## config.mk

```make
export PLATFORM = asap7
export DESIGN_NAME = keypad_scanner_flat
export DESIGN_NICKNAME = d
export VERILOG_FILES = /design/src/rtl/keypad_scanner_if.sv /design/src/rtl/keypad_scanner.sv /design/src/flat_wrapper.sv
export SDC_FILE = /design/constraint.sdc
export NUM_CORES = 1
export LEC_CHECK = 0
export ABC_AREA = 1
export BUFFER_PORTS_ARGS = -buffer_cell BUFx3_ASAP7_75t_R
export CAP_MARGIN = 20
export CORE_UTILIZATION = 56
export CORNER = WC
export CTS_CLUSTER_SIZE = 40
export DETAILED_ROUTE_END_ITERATION = 8
export PLACE_DENSITY = 0.79
export SYNTH_ARGS = -nofsm -noshare
export SYNTH_HDL_FRONTEND = slang
export SYNTH_SLANG_ARGS = --single-unit
export TNS_END_PERCENT = 1
```

## constraint.sdc

```tcl
# times in ps, capacitances in fF
create_clock -name clk_100MHz -period 685 [get_ports clk_100MHz]
set_input_delay 137 -clock clk_100MHz [delete_from_list [all_inputs] [get_ports clk_100MHz]]
set_output_delay 137 -clock clk_100MHz [all_outputs]
set_load 2 [all_outputs]
```

## src/rtl/keypad_scanner_if.sv

```systemverilog
// keypad_scanner_if: matrix drive/sense lines plus key event outputs.
// master = scanner, slave = keypad/consumer side.
interface keypad_scanner_if #(
  parameter int NCOL = 4,
  parameter int NROW = 4
);
  localparam int CW =
    (NROW * NCOL > 1) ? $clog2(NROW * NCOL) : 1;

  logic [NROW-1:0] row;
  logic [NCOL-1:0] col;
  logic [CW-1:0]   key_code;
  logic            key_valid;
  logic            key_held;
  logic            key_release;
  logic            multi_key;

  modport master (
    input  row,
    output col,
    output key_code,
    output key_valid,
    output key_held,
    output key_release,
    output multi_key
  );

  modport slave (
    output row,
    input  col,
    input  key_code,
    input  key_valid,
    input  key_held,
    input  key_release,
    input  multi_key
  );
endinterface

```

## src/rtl/keypad_scanner.sv

```systemverilog
// keypad_scanner: column-strobed matrix keypad scanner with
// frame-rate press/release debounce and ghosting flag.
module keypad_scanner #(
  parameter int NCOL            = 4,
  parameter int NROW            = 4,
  parameter int SCAN_TICKS      = 100000,
  parameter int SETTLE          = 10,
  parameter int DEBOUNCE_FRAMES = 4,
  parameter int HEX_MAP         = 1
) (
  input  logic        clk_100MHz,
  input  logic        rst_n,
  keypad_scanner_if.master kp
);
  localparam int CW =
    (NROW * NCOL > 1) ? $clog2(NROW * NCOL) : 1;
  localparam int TW = $clog2(SCAN_TICKS);
  localparam int XW = (NCOL > 1) ? $clog2(NCOL) : 1;
  localparam bit USE_HEX =
    (HEX_MAP == 1) && (NCOL == 4) && (NROW == 4);
  localparam logic [3:0] DB4 = 4'(DEBOUNCE_FRAMES);
  // nibble (row*4+col): legacy hex legend
  localparam logic [63:0] HEX_LUT =
    64'hDEF0_C987_B654_A321;

  typedef enum logic [1:0] {
    S_IDLE,
    S_DB_PRESS,
    S_HELD,
    S_DB_REL
  } state_t;

  logic [TW-1:0]             r_timer;
  logic [XW-1:0]             r_col_idx;
  logic [NCOL-1:0]           r_col;
  logic [NCOL-1:0][NROW-1:0] r_frame;
  state_t                    r_state;
  logic [3:0]                r_cnt;
  logic [CW-1:0]             r_cand;
  logic [CW-1:0]             r_code;
  logic                      r_valid;
  logic                      r_held;
  logic                      r_rel;
  logic                      r_multi;

  logic                      w_slot_end;
  logic                      w_sample_en;
  logic                      w_eval;
  logic [XW-1:0]             w_col_next;
  logic [NROW-1:0]           w_sample;
  logic [NCOL-1:0][NROW-1:0] w_frame;
  logic [1:0]                w_pop;
  logic [CW-1:0]             w_idx;
  logic                      w_none;
  logic                      w_single;
  logic                      w_many;
  logic [3:0]                w_cnt_inc;

  function automatic logic [NCOL-1:0] col_drive(
    input logic [XW-1:0] idx
  );
    logic [NCOL-1:0] v;
    v = '1;
    v[NCOL-1-int'(idx)] = 1'b0;
    return v;
  endfunction

  function automatic logic [CW-1:0] key_index(
    input int c,
    input int r
  );
    if (USE_HEX)
      return CW'(HEX_LUT[((r * 4 + c) & 15) * 4 +: 4]);
    else
      return CW'(r * NCOL + c);
  endfunction

  assign w_slot_end  = (r_timer == TW'(SCAN_TICKS - 1));
  assign w_sample_en = (r_timer == TW'(SETTLE));
  assign w_eval      = w_sample_en &&
                       (r_col_idx == XW'(NCOL - 1));
  assign w_col_next  = (r_col_idx == XW'(NCOL - 1)) ?
                       '0 : r_col_idx + 1'b1;
  assign w_none      = (w_pop == 2'd0);
  assign w_single    = (w_pop == 2'd1);
  assign w_many      = (w_pop == 2'd2);
  assign w_cnt_inc   = r_cnt + 4'd1;

  // active-low rows, reordered so index r is keypad row r
  always_comb begin
    w_sample = '0;
    for (int r = 0; r < NROW; r++)
      w_sample[r] = ~kp.row[NROW-1-r];
  end

  // frame as seen at evaluation: last column taken live
  always_comb begin
    w_frame = r_frame;
    w_frame[NCOL-1] = w_sample;
    w_pop = 2'd0;
    w_idx = '0;
    for (int c = 0; c < NCOL; c++) begin
      for (int r = 0; r < NROW; r++) begin
        if (w_frame[c][r]) begin
          if (w_pop != 2'd2)
            w_pop = w_pop + 2'd1;
          w_idx = key_index(c, r);
        end
      end
    end
  end

  // column slot timer and registered column drive
  always_ff @(posedge clk_100MHz) begin
    if (!rst_n) begin
      r_timer   <= '0;
      r_col_idx <= '0;
      r_col     <= col_drive('0);
    end else if (w_slot_end) begin
      r_timer   <= '0;
      r_col_idx <= w_col_next;
      r_col     <= col_drive(w_col_next);
    end else begin
      r_timer   <= r_timer + 1'b1;
    end
  end

  // capture settled rows into the current column slot
  always_ff @(posedge clk_100MHz) begin
    if (!rst_n)
      r_frame <= '0;
    else if (w_sample_en)
      r_frame[r_col_idx] <= w_sample;
  end

  // frame-rate press/release debounce with registered outputs
  always_ff @(posedge clk_100MHz) begin
    if (!rst_n) begin
      r_state <= S_IDLE;
      r_cnt   <= '0;
      r_cand  <= '0;
      r_code  <= '0;
      r_valid <= 1'b0;
      r_held  <= 1'b0;
      r_rel   <= 1'b0;
      r_multi <= 1'b0;
    end else begin
      r_valid <= 1'b0;
      r_rel   <= 1'b0;
      if (w_eval) begin
        r_multi <= w_many;
        unique case (r_state)
          S_IDLE: begin
            if (w_single) begin
              if (DEBOUNCE_FRAMES == 1) begin
                r_state <= S_HELD;
                r_code  <= w_idx;
                r_valid <= 1'b1;
                r_held  <= 1'b1;
                r_cnt   <= '0;
              end else begin
                r_state <= S_DB_PRESS;
                r_cand  <= w_idx;
                r_cnt   <= 4'd1;
              end
            end
          end
          S_DB_PRESS: begin
            if (w_single && (w_idx == r_cand)) begin
              if (w_cnt_inc == DB4) begin
                r_state <= S_HELD;
                r_code  <= r_cand;
                r_valid <= 1'b1;
                r_held  <= 1'b1;
                r_cnt   <= '0;
              end else begin
                r_cnt   <= w_cnt_inc;
              end
            end else if (w_single) begin
              r_cand <= w_idx;
              r_cnt  <= 4'd1;
            end else begin
              r_state <= S_IDLE;
              r_cnt   <= '0;
            end
          end
          S_HELD: begin
            if (w_none) begin
              if (DEBOUNCE_FRAMES == 1) begin
                r_state <= S_IDLE;
                r_rel   <= 1'b1;
                r_held  <= 1'b0;
                r_cnt   <= '0;
              end else begin
                r_state <= S_DB_REL;
                r_cnt   <= 4'd1;
              end
            end
          end
          S_DB_REL: begin
            if (w_none) begin
              if (w_cnt_inc == DB4) begin
                r_state <= S_IDLE;
                r_rel   <= 1'b1;
                r_held  <= 1'b0;
                r_cnt   <= '0;
              end else begin
                r_cnt   <= w_cnt_inc;
              end
            end else begin
              r_state <= S_HELD;
              r_cnt   <= '0;
            end
          end
          default: begin
            r_state <= S_IDLE;
            r_cnt   <= '0;
          end
        endcase
      end
    end
  end

  assign kp.col         = r_col;
  assign kp.key_code    = r_code;
  assign kp.key_valid   = r_valid;
  assign kp.key_held    = r_held;
  assign kp.key_release = r_rel;
  assign kp.multi_key   = r_multi;

endmodule
```

## src/flat_wrapper.sv

```systemverilog
// flat-port wrapper written by rule: the top's interface ports become plain ports
module keypad_scanner_flat 
#(
  parameter int NCOL            = 4,
  parameter int NROW            = 4,
  parameter int SCAN_TICKS      = 100000,
  parameter int SETTLE          = 10,
  parameter int DEBOUNCE_FRAMES = 4,
  parameter int HEX_MAP         = 1
)
  (clk_100MHz, rst_n, kp_row, kp_col, kp_key_code, kp_key_valid, kp_key_held, kp_key_release, kp_multi_key);
  keypad_scanner_if #(.NCOL(NCOL), .NROW(NROW)) kp_i ();
  input  logic clk_100MHz;
  input  logic rst_n;
  input wire logic [$bits(kp_i.row)-1:0] kp_row;
  output wire logic [$bits(kp_i.col)-1:0] kp_col;
  output wire logic [$bits(kp_i.key_code)-1:0] kp_key_code;
  output wire logic [$bits(kp_i.key_valid)-1:0] kp_key_valid;
  output wire logic [$bits(kp_i.key_held)-1:0] kp_key_held;
  output wire logic [$bits(kp_i.key_release)-1:0] kp_key_release;
  output wire logic [$bits(kp_i.multi_key)-1:0] kp_multi_key;
  assign kp_i.row = kp_row;
  assign kp_col = kp_i.col;
  assign kp_key_code = kp_i.key_code;
  assign kp_key_valid = kp_i.key_valid;
  assign kp_key_held = kp_i.key_held;
  assign kp_key_release = kp_i.key_release;
  assign kp_multi_key = kp_i.multi_key;
  keypad_scanner #(.NCOL(NCOL), .NROW(NROW), .SCAN_TICKS(SCAN_TICKS), .SETTLE(SETTLE), .DEBOUNCE_FRAMES(DEBOUNCE_FRAMES), .HEX_MAP(HEX_MAP)) u_core (.clk_100MHz(clk_100MHz), .rst_n(rst_n), .kp(kp_i));
endmodule
```

Word level (Yosys, flattened, before mapping)
Index checks and enable logic that the tools add are counted.
{"block": "op_classes", "order_cmp": 4, "add_sub_neg": 19, "eq_ne": 35, "shift": 0, "muxes": 77, "n_mul": 0, "div_mod_pow": 0, "n_reduce_logical": 16, "n_bitwise": 6}
{"cell": "$mux 2", "count": 38}
{"cell": "$mux 4", "count": 18}
{"cell": "$ge 32x1->1 const B", "count": 1}
{"cell": "$lt 32x4->1 const B", "count": 1}
{"cell": "$add 2x1->2 const B", "count": 15}
{"cell": "$ne 2x2->1 const B", "count": 15}
{"cell": "$add 17x1->17 const B", "count": 1}
{"cell": "$eq 17x17->1 const B", "count": 1}
{"cell": "$eq 17x4->1 const B", "count": 1}
{"cell": "$bwmux 16", "count": 1}
{"cell": "$pmux 4 s4", "count": 1}
{"cell": "$mux 3", "count": 5}
{"cell": "$ne 2x1->1 const B", "count": 6}
{"cell": "$reduce_and 4->1", "count": 3}
{"cell": "$reduce_and 6->1", "count": 2}
{"cell": "$mux 1", "count": 9}
{"cell": "$ne 3x3->1 const B", "count": 3}
{"cell": "$demux 4 s2", "count": 1}
{"cell": "$eq 2x2->1 const B", "count": 4}
{"cell": "$pmux 2 s4", "count": 1}
{"cell": "$pmux 4 s2", "count": 1}
{"cell": "$reduce_and 3->1", "count": 2}
{"cell": "$not 1->1", "count": 5}
{"cell": "$add 4x1->4 const B", "count": 1}
{"cell": "other kinds (15)", "count": 21}
{"block": "word_totals", "latch_bits": 0, "ramBits": 0, "regBits": 57, "rom_bits": 0, "in_bits": 6, "mem_count": 0, "wordCells": 172, "output_inout_bits": 12}

Longest topological paths before layout
Gate-level depths: netlist of the first run.
{"block": "depth", "depth_word": 50, "ltp_mapped": 23, "depth_no_buf": 22}

Worst setup path after synthesis of the first run
Ideal clock, no wire load.
{"block": "synth_path", "path_kind": "register to register", "startpoint": "reg u_core.r_frame[4] (netlist bit)", "endpoint": "reg u_core.r_state[0]", "path_stages_with_launch": 23, "synth_period_minus_slack_ps": 771.2, "path_slack_ps": -86.2, "arrival_ps": 742.1, "path_buffers": 0, "setup_ps": 29.1, "required_ps": 655.9, "path_cell_list": "DFFHQNx1 > NAND2x2 > INVx3 > OAI21x1 > INVx1 > AOI21x1 > AND4x2 > AOI21x1 > NAND2x1 > NAND2x1 > OAI21x1 > NOR2x1 > INVx2 > NAND2x2 > NAND3x2 > NOR2x1 > OAI21x1 > AOI21x1 > NOR2x2 > NOR2x2 > NAND2x2 > NOR2x1 > NOR2x2"}
{"block": "synth_between", "elab_chain_len": 38, "word_cells_on_any_way": 70, "classes_between": "11 x add/sub; 18 x eq/ne; 38 x mux; 3 x reduce/logical"}
{"element": "start, declared", "line_no": "keypad_scanner.sv:36", "source": "logic [NCOL-1:0][NROW-1:0] r_frame;"}
{"element": "start signal, assigned by index", "line_no": "keypad_scanner.sv:133", "source": "r_frame[r_col_idx] <= w_sample;"}
{"element": "$mux 2", "line_no": "keypad_scanner.sv:104", "source": "if (w_frame[c][r]) begin"}
{"element": "$add 2x1->2 or $ne 2x2->1 (tied branches)", "line_no": "keypad_scanner.sv:106, keypad_scanner.sv:105"}
{"element": "$mux 2", "line_no": "keypad_scanner.sv:105", "source": "if (w_pop != 2'd2)"}
{"element": "$mux 2", "line_no": "keypad_scanner.sv:104"}
{"element": "$add 2x1->2 or $ne 2x2->1 (tied branches)", "line_no": "keypad_scanner.sv:106, keypad_scanner.sv:105"}
{"element": "$mux 2", "line_no": "keypad_scanner.sv:105"}
{"element": "$mux 2", "line_no": "keypad_scanner.sv:104"}
{"element": "$add 2x1->2 or $ne 2x2->1 (tied branches)", "line_no": "keypad_scanner.sv:106, keypad_scanner.sv:105"}
{"element": "[... 22 more ...]"}
{"element": "$mux 2", "line_no": "keypad_scanner.sv:104"}
{"element": "$add 2x1->2 or $ne 2x2->1 (tied branches)", "line_no": "keypad_scanner.sv:106, keypad_scanner.sv:105"}
{"element": "$mux 2", "line_no": "keypad_scanner.sv:105"}
{"element": "$mux 2", "line_no": "keypad_scanner.sv:104"}
{"element": "$eq 2x1->1", "line_no": "keypad_scanner.sv:85", "source": "assign w_single = (w_pop == 2'd1);"}
{"element": "$logic_and 1x1->1", "line_no": "keypad_scanner.sv:169", "source": "if (w_single && (w_idx == r_cand)) begin"}
{"element": "$ne 3x3->1 (no line) or $mux 2 (tied branches)"}
{"element": "$reduce_and 6->1 (no line) or $pmux 2 s4 (tied branches)"}
{"element": "end signal, assigned", "line_no": "keypad_scanner.sv:162", "source": "r_state <= S_DB_PRESS;"}
{"element": "end signal, assigned", "line_no": "keypad_scanner.sv:171", "source": "r_state <= S_HELD;"}
{"element": "end signal, assigned", "line_no": "keypad_scanner.sv:183", "source": "r_state <= S_IDLE;"}
{"element": "end, declared", "line_no": "keypad_scanner.sv:37", "source": "state_t r_state;"}
Several ways; a longest one is shown, not always the timed one.
A chain may end at the register's enable or synchronous reset.

Final worst setup path of the first run
{"block": "layout_path", "startpoint": "reg u_core.r_frame[0] (netlist bit)", "endpoint": "reg u_core.r_state[0]"}
{"block": "layout_between", "elab_chain_len": 50, "word_cells_on_any_way": 90, "classes_between": "15 x add/sub; 22 x eq/ne; 50 x mux; 3 x reduce/logical"}
{"element": "$mux 1", "line_no": "keypad_scanner.sv:104"}
{"element": "$add 1x1->2 or $ne 1x2->1 (tied branches)", "line_no": "keypad_scanner.sv:106, keypad_scanner.sv:105"}
{"element": "$mux 2", "line_no": "keypad_scanner.sv:105"}
{"element": "$mux 2", "line_no": "keypad_scanner.sv:104"}
{"element": "$add 2x1->2 or $ne 2x2->1 (tied branches)", "line_no": "keypad_scanner.sv:106, keypad_scanner.sv:105"}
{"element": "$mux 2", "line_no": "keypad_scanner.sv:105"}
{"element": "$mux 2", "line_no": "keypad_scanner.sv:104"}
{"element": "$add 2x1->2 or $ne 2x2->1 (tied branches)", "line_no": "keypad_scanner.sv:106, keypad_scanner.sv:105"}
{"element": "[... 34 more ...]"}
{"element": "$mux 2", "line_no": "keypad_scanner.sv:104"}
{"element": "$add 2x1->2 or $ne 2x2->1 (tied branches)", "line_no": "keypad_scanner.sv:106, keypad_scanner.sv:105"}
{"element": "$mux 2", "line_no": "keypad_scanner.sv:105"}
{"element": "$mux 2", "line_no": "keypad_scanner.sv:104"}
{"element": "$eq 2x1->1", "line_no": "keypad_scanner.sv:85"}
{"element": "$logic_and 1x1->1", "line_no": "keypad_scanner.sv:169"}
{"element": "$ne 3x3->1 (no line) or $mux 2 (tied branches)"}
{"element": "$reduce_and 6->1 (no line) or $pmux 2 s4 (tied branches)"}
Several ways; a longest one is shown, not always the timed one.

==> reports/metrics.cfg, run 1 <==
[sta]
period_share=1.17
fin_tns_setup_ps=-1711
setup_slack_ps=-116
slew_viol_final=0
fmax_ghz=1.25
timing.slew.headroom=0.508
finalHoldViolations=0
worst_pin_slew_ps=158
period_minus_slack_ps=801
setup_violations=18
skew_ps=10.9
holdWs_ps=76.6
rsz0062_at_grt=yes

[die]
die_w_um=11.7
ios=18
initial_utilization=0.575
die-area_sq_um=136
die_y_um=11.7
core_area_sq_um=90.8
rows=35

[global_route]
grt_usage=0.0787
grt_max_degree=32
gr-total-overflow=0
grt_pass1_vias=3477
grt_pass1_wl_mm=1.46

[clock_tree]
max-clock-path-buffers=2
numCtsBuffers=5
insertion_delay_ps=87
clk_pin_slew_ps=75
cts_max_level=2
cts_root_buf=BUFx2
holdBufCountCts=0
cts_tree=built
cts_setup_buffers=0
cts_sinks=53

[critical_path]
end_kind=register
r2r_slack_ps=-116
worstPathArrival_ps=865
critPathKind=reg2reg
critPathMaxFanout=5
r2r_start=u_core.r_frame[0]
crit_start=u_core.r_frame[0]
crit_path_start_kind=register
crit_end=u_core.r_state[0]
reg2reg_to=u_core.r_state[0]
r2r_cells=21
required_ps=749

[worst_hold_path]
holdCritPathClass=reg2reg

[logic_synthesis]
synth_warnings=1
synthCells=449
yosysTopAreaCellShare=0.296
avgSynthCellArea_sq_um=0.116
syn-cell-area_sq_um=52.2
synth.net_count=455
ys_seq_area_frac=0.296
synth_area_leader_cell=DFFHQNx1
synth_area_leaders=DFFHQNx1 (30%), NAND2x1 (7.2%), AOI21x1 (6.9%)
synth_seq_cells=53
netlist-cell-type-count=35

[placement]
dp_hpwl_um=681
routabilityCongestion=0.551
dpl_worst_slack_ps=-106
port_buffers=17
place_area_sq_um=56.9

[routing]
wl_um=834
drc=0
wl_per_cell_um=1.48
drtIter0Drc=62
viasPerCell=6.47
ant_nets=0
first_pass_iters=4
vias=3653

[layout]
n_antenna_cell=0
drive_above_1_share=0.291
design_area_sq_um=57.6
nNetsFinal=500
area_growth_pct=10.4

[power]
p_leak_nw=815
p_per_area_nw_per_um2=1980
max-vdd-ir-drop_uv=1120

[run]
max_cap_viol_count=0

[run_status]
violations=negative setup slack
status=finished, violations left

## layout by cell type, fill, tap and decap left out, types with 2 or more instances in the layout
cell | netlist | layout
INVx3 | 2 | 3
OAI21x1 | 30 | 30
AO21x1 | 34 | 34
AOI21x1 | 31 | 31
NAND2x1 | 43 | 43
OR5x1 | 3 | 3
DFFHQNx1 | 53 | 53
XOR2x2 | 5 | 5
AND5x1 | 6 | 6
OA21x2 | 9 | 9
AOI211x1 | 3 | 3
OR3x1 | 7 | 7
NAND2x2 | 10 | 10
OA211x2 | 14 | 14
AND4x1 | 2 | 2
INVx1 | 73 | 73
AND4x2 | 2 | 2
NOR2x2 | 10 | 10
BUFx3 | 2 | 25
INVx2 | 3 | 3
OR4x2 | 2 | 2
AND2x2 | 12 | 11
NAND3x1 | 5 | 5
NOR2x1 | 34 | 34
AND3x1 | 23 | 23
BUFx2 | 18 | 45
## cell families (layout without fill, tap and decap cells)
logic type | count (synthesis) | after routing | share of synthesized area
xor+xnor | 7 | 7 | 0.0218
buf+inv | 104 | 150 | 0.112
compound gates | 122 | 122 | 0.254
flops | 53 | 53 | 0.296
simple gates | 163 | 163 | 0.316
## synthesized netlist by cell type
cell,count
AND2x2,12
AND3x1,23
AND4x1,2
AND4x2,2
AND5x1,6
AO21x1,34
AO32x1,1
AOI211x1,3
AOI21x1,31
BUFx2,18
BUFx3,2
BUFx5,1
BUFx6f,5
DFFHQNx1,53
INVx1,73
INVx2,3
INVx3,2
NAND2x1,43
NAND2x2,10
NAND3x1,5
NAND3x2,1
NOR2x1,34
NOR2x2,10
NOR3x1,1
OA211x2,14
OA21x2,9
OAI21x1,30
OR2x2,1
OR3x1,7
OR4x1,1
OR4x2,2
OR5x1,3
XNOR2x1,1
XNOR2x2,1
XOR2x2,5
## layout make-up
type	count	area (sq um)
inverters	78	3.51
multi-input cells	292	31.0
clock buffers	6	0.437
fillers	483	33.2
repair buffers	64	5.03
well taps	70	2.04
flip-flops and latches	53	15.5
clock inverters	2	0.175
## routing by layer
metal | part of all wire | wire length [um] | vias to the layer above | GRT usage
M1 | - | - | 1548 | -
M2 | 0.42 | 352 | 1941 | 0.185
M3 | 0.49 | 412 | 150 | 0.166
M4 | 0.067 | 56 | 14 | 0.0163
M5 | 0.016 | 13 | 0 | 0.0122
M6 | 0 | 0 | 0 | 0
M7 | 0 | 0 | - | 0
## worst min path at each step
| stage | startpoint | to | slack (ps) | cells after the start |
|---|---|---|---|---|
| floorplan | u_core.kp.key_code[0] | u_core.kp.key_code[0] | 76 | 1 |
| global placement | u_core.r_cand[1] | u_core.r_cand[1] | 77 | 1 |
| detailed placement | u_core.kp.key_code[1] | u_core.kp.key_code[1] | 79 | 1 |
| CTS | u_core.kp.key_code[1] | u_core.kp.key_code[1] | 77 | 1 |
| global route | u_core.kp.key_code[1] | u_core.kp.key_code[1] | 79 | 1 |
| finish | u_core.kp.key_code[2] | u_core.kp.key_code[2] | 77 | 1 |
## critical path, stage by stage, from the launching register on
cell and delay [ps]:
DFFHQNx1 123, NAND2x2 52, BUFx3 37, NAND2x1 14
AOI21x1 17, AND4x2 60, AOI21x1 34, NAND2x1 41
NAND2x1 21, OAI21x1 32, NOR2x1 37, INVx2 23
NAND2x2 23, NAND3x2 35, NOR2x1 24, OAI21x1 45
AOI21x1 32, NOR2x2 32, NOR2x2 24, NAND2x2 25
NOR2x1 24, NOR2x2 20
## report_power, final
| group | switching (mW) | internal, mW | total (mW) |
|---|---|---|---|
| Combinational | 0.00604 | 0.00394 | 0.0107 |
| Clock | 0.0228 | 0.00846 | 0.0313 |
| Sequential | 0.000169 | 0.0720 | 0.0723 |
## registers in the layout (all words and copies together), names as in the netlist
signal	flops
u_core.r_cand	4
u_core.kp.key_held	1
u_core.r_frame	12
u_core.r_cnt	4
u_core.kp.key_valid	1
u_core.kp.key_code	4
u_core.r_col_idx	2
u_core.r_timer	17
u_core.kp.key_release	1
u_core.kp.col	4
u_core.kp.multi_key	1
u_core.r_state	2
## timing repair
| action | in CTS | in global routing |
|---|---|---|
| pin swaps | 9 | 2 |
| gates resized for setup | 2 | 1 |
| endpoints found under the setup margin | 18 | 19 |
## stage by stage
| stage | util | power, mW | std cells |
|---|---|---|---|
| floorplan | - | 0.0841 | 449 |
| global placement | 0.627 | 0.0858 | 557 |
| detailed placement | 0.627 | 0.0859 | 557 |
| CTS | 0.634 | 0.115 | 565 |
| global route | 0.634 | 0.118 | 565 |
| finish | 0.634 | 0.114 | 565 |
Power figures use the tool's default switching activity.
==> run 2, diff against run 1 <==
--- a/config.mk
+++ b/config.mk
@@ -5,14 +5,15 @@
 export SDC_FILE = /design/constraint.sdc
 export NUM_CORES = 1
 export LEC_CHECK = 0
-export ABC_AREA = 1
 export BUFFER_PORTS_ARGS = -buffer_cell BUFx3_ASAP7_75t_R
 export CAP_MARGIN = 20
+export CORE_MARGIN = 1
 export CORE_UTILIZATION = 56
 export CORNER = WC
 export CTS_CLUSTER_SIZE = 40
 export DETAILED_ROUTE_END_ITERATION = 8
 export PLACE_DENSITY = 0.79
+export SKIP_LAST_GASP = 1
 export SYNTH_ARGS = -nofsm -noshare
 export SYNTH_HDL_FRONTEND = slang
 export SYNTH_SLANG_ARGS = --single-unit
==> run 2 against run 1 <==
Compared with the run above:
- the flow now finishes without violations
- core utilization decreased by 1.6 points
- synthesized area decreased by 4.9%
- power increased by 19%
==> reports/metrics.cfg, run 2 <==
[power]
p_leak_nw=768
p_per_area_nw_per_um2=2550
max-vdd-ir-drop_uv=1610

[die]
die_w_um=11.4
ios=18
die_y_um=11.4
rows=34
die-area_sq_um=130
core_area_sq_um=85.8
initial_utilization=0.579

[clock_tree]
insertion_delay_ps=90
max-clock-path-buffers=2
numCtsBuffers=5
clk_pin_slew_ps=79
cts_root_buf=BUFx2
cts_max_level=2
cts_tree=built
cts_sinks=53
holdBufCountCts=0

[layout]
nNetsFinal=437
top_regs=u_core.r_timer x17, u_core.r_frame x12
mostFrequentLayoutCells=DFFHQNx1 (52), INVx1 (50), NAND2x1 (46)
drive_above_1_share=0.324
n_antenna_cell=0
final_common_cell=DFFHQNx1
finalNonFillerCells=500
area_growth_pct=6.84
top_register=u_core.r_timer
largest_reg_flops=17

[critical_path]
worstPathArrival_ps=751
required_ps=752
crit_path_start_kind=register
critPathKind=reg2reg
critPathMaxFanout=7
end_kind=register
r2r_slack_ps=0.9
reg2reg_to=u_core.kp.key_code[2]
r2r_cells=12
r2r_start=u_core.r_frame[5]

[sta]
holdWs_ps=99.3
period_share=0.999
setup_violations=0
worst_pin_slew_ps=154
slew_viol_final=0
skew_ps=12.8
timing.slew.headroom=0.520
rsz0062_at_grt=yes
finalHoldViolations=0
fmax_ghz=1.46
period_minus_slack_ps=684

[logic_synthesis]
synth_warnings=1
synth.net_count=424
synth_seq_cells=53
yosysMostFrequentCell=DFFHQNx1
syn-cell-area_sq_um=49.6
yosysTopAreaCellShare=0.311
synth_area_leader_cell=DFFHQNx1
synth_ff_type=DFFHQNx1
synth_area_leaders=DFFHQNx1 (31%), NAND2x1 (8.1%), AND3x1 (7.0%)
avgSynthCellArea_sq_um=0.119
synthCells=418
synth_commonest_cells=DFFHQNx1 (53), INVx1 (50), NAND2x1 (46), AND3x1 (40), BUFx2 (27)
ys_seq_area_frac=0.311
netlist-cell-type-count=40
async_flop_share=0

[global_route]
grt_pass1_wl_mm=1.37
gr-total-overflow=0
grt_usage=0.0756
grt_pass1_vias=3254
grt_max_degree=40

[placement]
routabilityCongestion=0.629
dp_hpwl_um=607
dp.cells=481
port_buffers=17

[routing]
wl_per_cell_um=1.63
wl_um=815
drc=0
ant_nets=0
vias=3507
viasPerCell=7.01
first_pass_iters=2
drtIter0Drc=101

[run_status]
status=complete, no violations

[worst_hold_path]
holdPathEnd=u_core.r_timer[2]
min_from=u_core.r_timer[2]
holdCritPathClass=reg2reg
hold_path_depth=2

[run]
max_cap_viol_count=0

run 2: per-stage QoR:
step                worst slack [ps]  utilization  total power [mW]  TNS (ps)  cell area (sq um)
CTS                             2.35        0.610             0.136         0               52.3
global route                   -17.4        0.618             0.138     -77.9               53.0
global placement                11.8        0.590            0.0849         0               50.6
floorplan                       6.93            -            0.0835         0               49.6
finish                         0.909        0.618             0.136         0               53.0
detailed placement              2.17        0.590            0.0850         0               50.6
run 2: worst max path at each step:
stage,from,to
2_1_floorplan,u_core.r_timer[0],u_core.r_timer[15]
4_1_cts,u_core.r_frame[5],u_core.kp.key_code[1]
3_5_place_dp,u_core.r_frame[5],u_core.kp.key_code[1]
3_3_place_gp,u_core.r_frame[5],u_core.kp.key_code[0]
6_report,u_core.r_frame[5],u_core.kp.key_code[2]
5_1_grt,u_core.r_frame[5],u_core.kp.key_code[2]
run 2: kinds of logic after synthesis:
kind of cell	share of synthesized area
XOR/XNOR	0.0194
flip-flops	0.311
AND/OR/NAND/NOR	0.339
buffers and inverters	0.126
adder cells (fa/ha/maj)	0.00529
AO/OA/AOI/OAI	0.199
run 2: what timing repair did:
action                                  in CTS  in global routing
resized for setup                            2                  2
pin swaps                                    0                  2
gates cloned                                 0                  0
endpoints found under the setup margin       4                  9
setup buffers                                4                  7
run 2: worst max-delay path, cell delays in order (launching register included):
cell and delay (ps):
DFFHQNx2 123, BUFx3 40, MAJx2 35, AND4x2 56, OA211x2 47, AND2x2 35, AND4x2 57, AND5x1 64
OR4x1 30, AOI21x1 20, OR4x2 91, NAND2x1 24, OA211x2 40
run 2: per-layer routing:
metal / wire length (um) / global-route usage / up-vias / share of wire
M1: - / - / 1458 / -
M2: 316 / 0.156 / 1901 / 0.39
M3: 437 / 0.171 / 131 / 0.54
M4: 46 / 0.0186 / 17 / 0.056
M5: 15 / 0.0171 / 0 / 0.018
M6: 0 / 0 / 0 / 0
M7: 0 / 0 / - / 0
run 2: area by class of cell:
cell class                      count  area (sq um)
Clock buffer                        8          1.31
Multi-Input combinational cell    272          28.1
Sequential cell                    53          15.5
Inverter                           50          2.19
Tap cell                           68          1.98
Fill cell                         455          32.7
Timing Repair Buffer               49          3.97
run 2: power by group:
part           switching (mW)  leakage, nW  internal (mW)  total, mW
registers            0.000216          136         0.0722     0.0725
clock network          0.0234         25.5         0.0300     0.0533
logic                 0.00511          607        0.00396    0.00968
total                  0.0287          768          0.106      0.136
==> run 3, diff against run 2 <==
--- a/config.mk
+++ b/config.mk
@@ -7,12 +7,12 @@
 export LEC_CHECK = 0
 export BUFFER_PORTS_ARGS = -buffer_cell BUFx3_ASAP7_75t_R
 export CAP_MARGIN = 20
-export CORE_MARGIN = 1
 export CORE_UTILIZATION = 56
 export CORNER = WC
 export CTS_CLUSTER_SIZE = 40
 export DETAILED_ROUTE_END_ITERATION = 8
 export PLACE_DENSITY = 0.79
+export SETUP_SLACK_MARGIN = 15.0
 export SKIP_LAST_GASP = 1
 export SYNTH_ARGS = -nofsm -noshare
 export SYNTH_HDL_FRONTEND = slang
==> run 3 against run 2 <==
Compared with the run above:
- the flow now finishes with violations (negative setup slack)
- design area decreased by 2.7%
- via count decreased by 2.0%
- core utilization decreased by 1.7 points
- sequential cell count unchanged
- sequential power about the same
- sequential share of layout area increased by 0.82 points
- combinational power decreased by 0.4%
- die area unchanged
- clock power decreased by 41%
- clock skew decreased by 1.7 ps
- worst setup slack got worse by 2.4 ps
- largest cell class unchanged
- highest routed layer unchanged
==> reports/metrics.cfg, run 3 (synthesized netlist as in run 2, its figures left out) <==
[run_status]
status=finished, violations left
violations=negative setup slack

[die]
core_area_sq_um=85.8
ios=18
initial_utilization=0.579
die_w_um=11.4
die-area_sq_um=130
die_y_um=11.4
rows=34

[critical_path]
r2r_cells=12
r2r_slack_ps=-1
critPathMaxFanout=11
critPathTopFamily=simple AND/OR/NAND/NOR gates
r2r_start=u_core.r_frame[5]
critPathKind=reg2reg
crit_buf_inv=1
end_kind=register
path_cells=BUFx6f, XNOR2x2, AO211x2, AND5x1, OR3x1, AND3x1, AND4x2, OA31x2, AOI21x1, OR4x2, NAND2x1, OA211x2
crit_path_start_kind=register
cp_slowest_stage_delay_ps=95
reg2reg_to=u_core.kp.key_code[1]
worstPathArrival_ps=752
critPathSlowestCell=DFFHQNx1
required_ps=751

[sta]
setup_slack_ps=-1.49
period_minus_slack_ps=686
fmax_ghz=1.46
holdWs_ps=101
slew_viol_final=0
finalHoldViolations=0
worst_pin_slew_ps=158
setup_violations=1
period_share=1.00
rsz0062_at_grt=yes
timing.slew.headroom=0.505
skew_ps=11.1

[global_route]
grt_usage=0.0749
grt_pass1_vias=3214
gr-total-overflow=0
grt_max_degree=40
grt_pass1_wl_mm=1.36

[routing]
viasPerCell=7.00
wl_m2_um=308
drtIter0Drc=102
highest_layer=M5
m3WireLength_um=415
m4_length_um=52
ant_nets=0
wl_um=792
wl_per_cell_um=1.61
drc=0
first_pass_iters=4
vias=3438

[clock_tree]
insertion_delay_ps=89
max-clock-path-buffers=2
cts_sinks=53
clk_pin_slew_ps=76
numCtsBuffers=5
cts_root_buf=BUFx2
cts_tree=built
cts_max_level=2

[power]
max-vdd-ir-drop_uv=1020
p_leak_nw=737
p_per_area_nw_per_um2=2210

[layout]
top_register=u_core.r_timer
area_growth_pct=3.91
finalCoreUtilization=0.601
n_antenna_cell=0
largest_reg_flops=17
drive_above_1_share=0.307
finalNonFillerCells=491
fillers=453
nNetsFinal=428
mostFrequentLayoutCells=DFFHQNx1 (52), INVx1 (50), NAND2x1 (46)
top_regs=u_core.r_timer x17, u_core.r_frame x12
final_common_cell=DFFHQNx1

[placement]
dp_hpwl_um=606
port_buffers=17
dp.cells=481
routabilityCongestion=0.593

[worst_hold_path]
min_from=u_core.r_timer[8]
hold_path_depth=2
holdPathEnd=u_core.r_timer[8]
holdCritPathClass=reg2reg

[run]
max_cap_viol_count=0

## run 3: timing repair
action	in CTS	in global routing
pin swaps	0	2
hold buffers	0	0
gates cloned	0	0
gates resized for setup	2	1
setup buffers	1	1
endpoints found under the setup margin	11	16
## run 3: layout make-up
class                           count  area [sq um]  share of cell area
Sequential cell                    53          15.5               0.300
Inverter                           50          2.19              0.0424
Tap cell                           68          1.98              0.0384
Clock buffer                        6         0.437             0.00848
Timing Repair Buffer               40          3.32              0.0644
Clock inverter                      2         0.175             0.00339
Multi-Input combinational cell    272          28.0               0.543
## run 3: how the worst max path moves through the flow
| stage | from | depth (start not counted) | to | slack (ps) |
|---|---|---|---|---|
| after floorplan | u_core.r_timer[0] | 11 | u_core.r_timer[15] | 13 |
| after global placement | u_core.r_frame[4] | 11 | u_core.kp.key_code[0] | 14 |
| after detailed placement | u_core.r_frame[4] | 11 | u_core.kp.key_code[1] | 0.07 |
| after CTS | u_core.r_frame[4] | 12 | u_core.kp.key_code[1] | 1 |
| after global routing | u_core.r_frame[3] | 12 | u_core.kp.key_code[1] | -22 |
| final | u_core.r_frame[5] | 12 | u_core.kp.key_code[1] | -1 |
## run 3: tightest hold or removal path: stages (launching register included)
cell	delay, ps
DFFHQNx1	95
NAND2x1	17
AND3x1	24
## run 3: stage by stage
| step | worst slack (ps) | TNS, ps | cell area [sq um] | power (mW) |
|---|---|---|---|---|
| 4_1_cts | 1.28 | 0 | 51.5 | 0.114 |
| 3_5_place_dp | 0.0723 | 0 | 50.8 | 0.0851 |
| 6_report | -1.49 | -1.49 | 51.6 | 0.114 |
| 2_1_floorplan | 13.0 | 0 | 49.7 | 0.0836 |
| 3_3_place_gp | 14.0 | 0 | 50.8 | 0.0850 |
| 5_1_grt | -22.0 | -153 | 51.6 | 0.117 |
## run 3: report_power, final
group	total [mW]	switching (mW)	leakage [nW]	internal, mW
registers	0.0725	0.000211	136	0.0721
logic	0.00964	0.00506	592	0.00399
clock network	0.0317	0.0232	8.49	0.00846
## run 3: layer usage
metal / vias up / GRT usage
M1: 1440 / -
M2: 1841 / 0.162
M4: 14 / 0.0189
M3: 143 / 0.164
M5: 0 / 0.0146
M7: - / 0
M6: 0 / 0
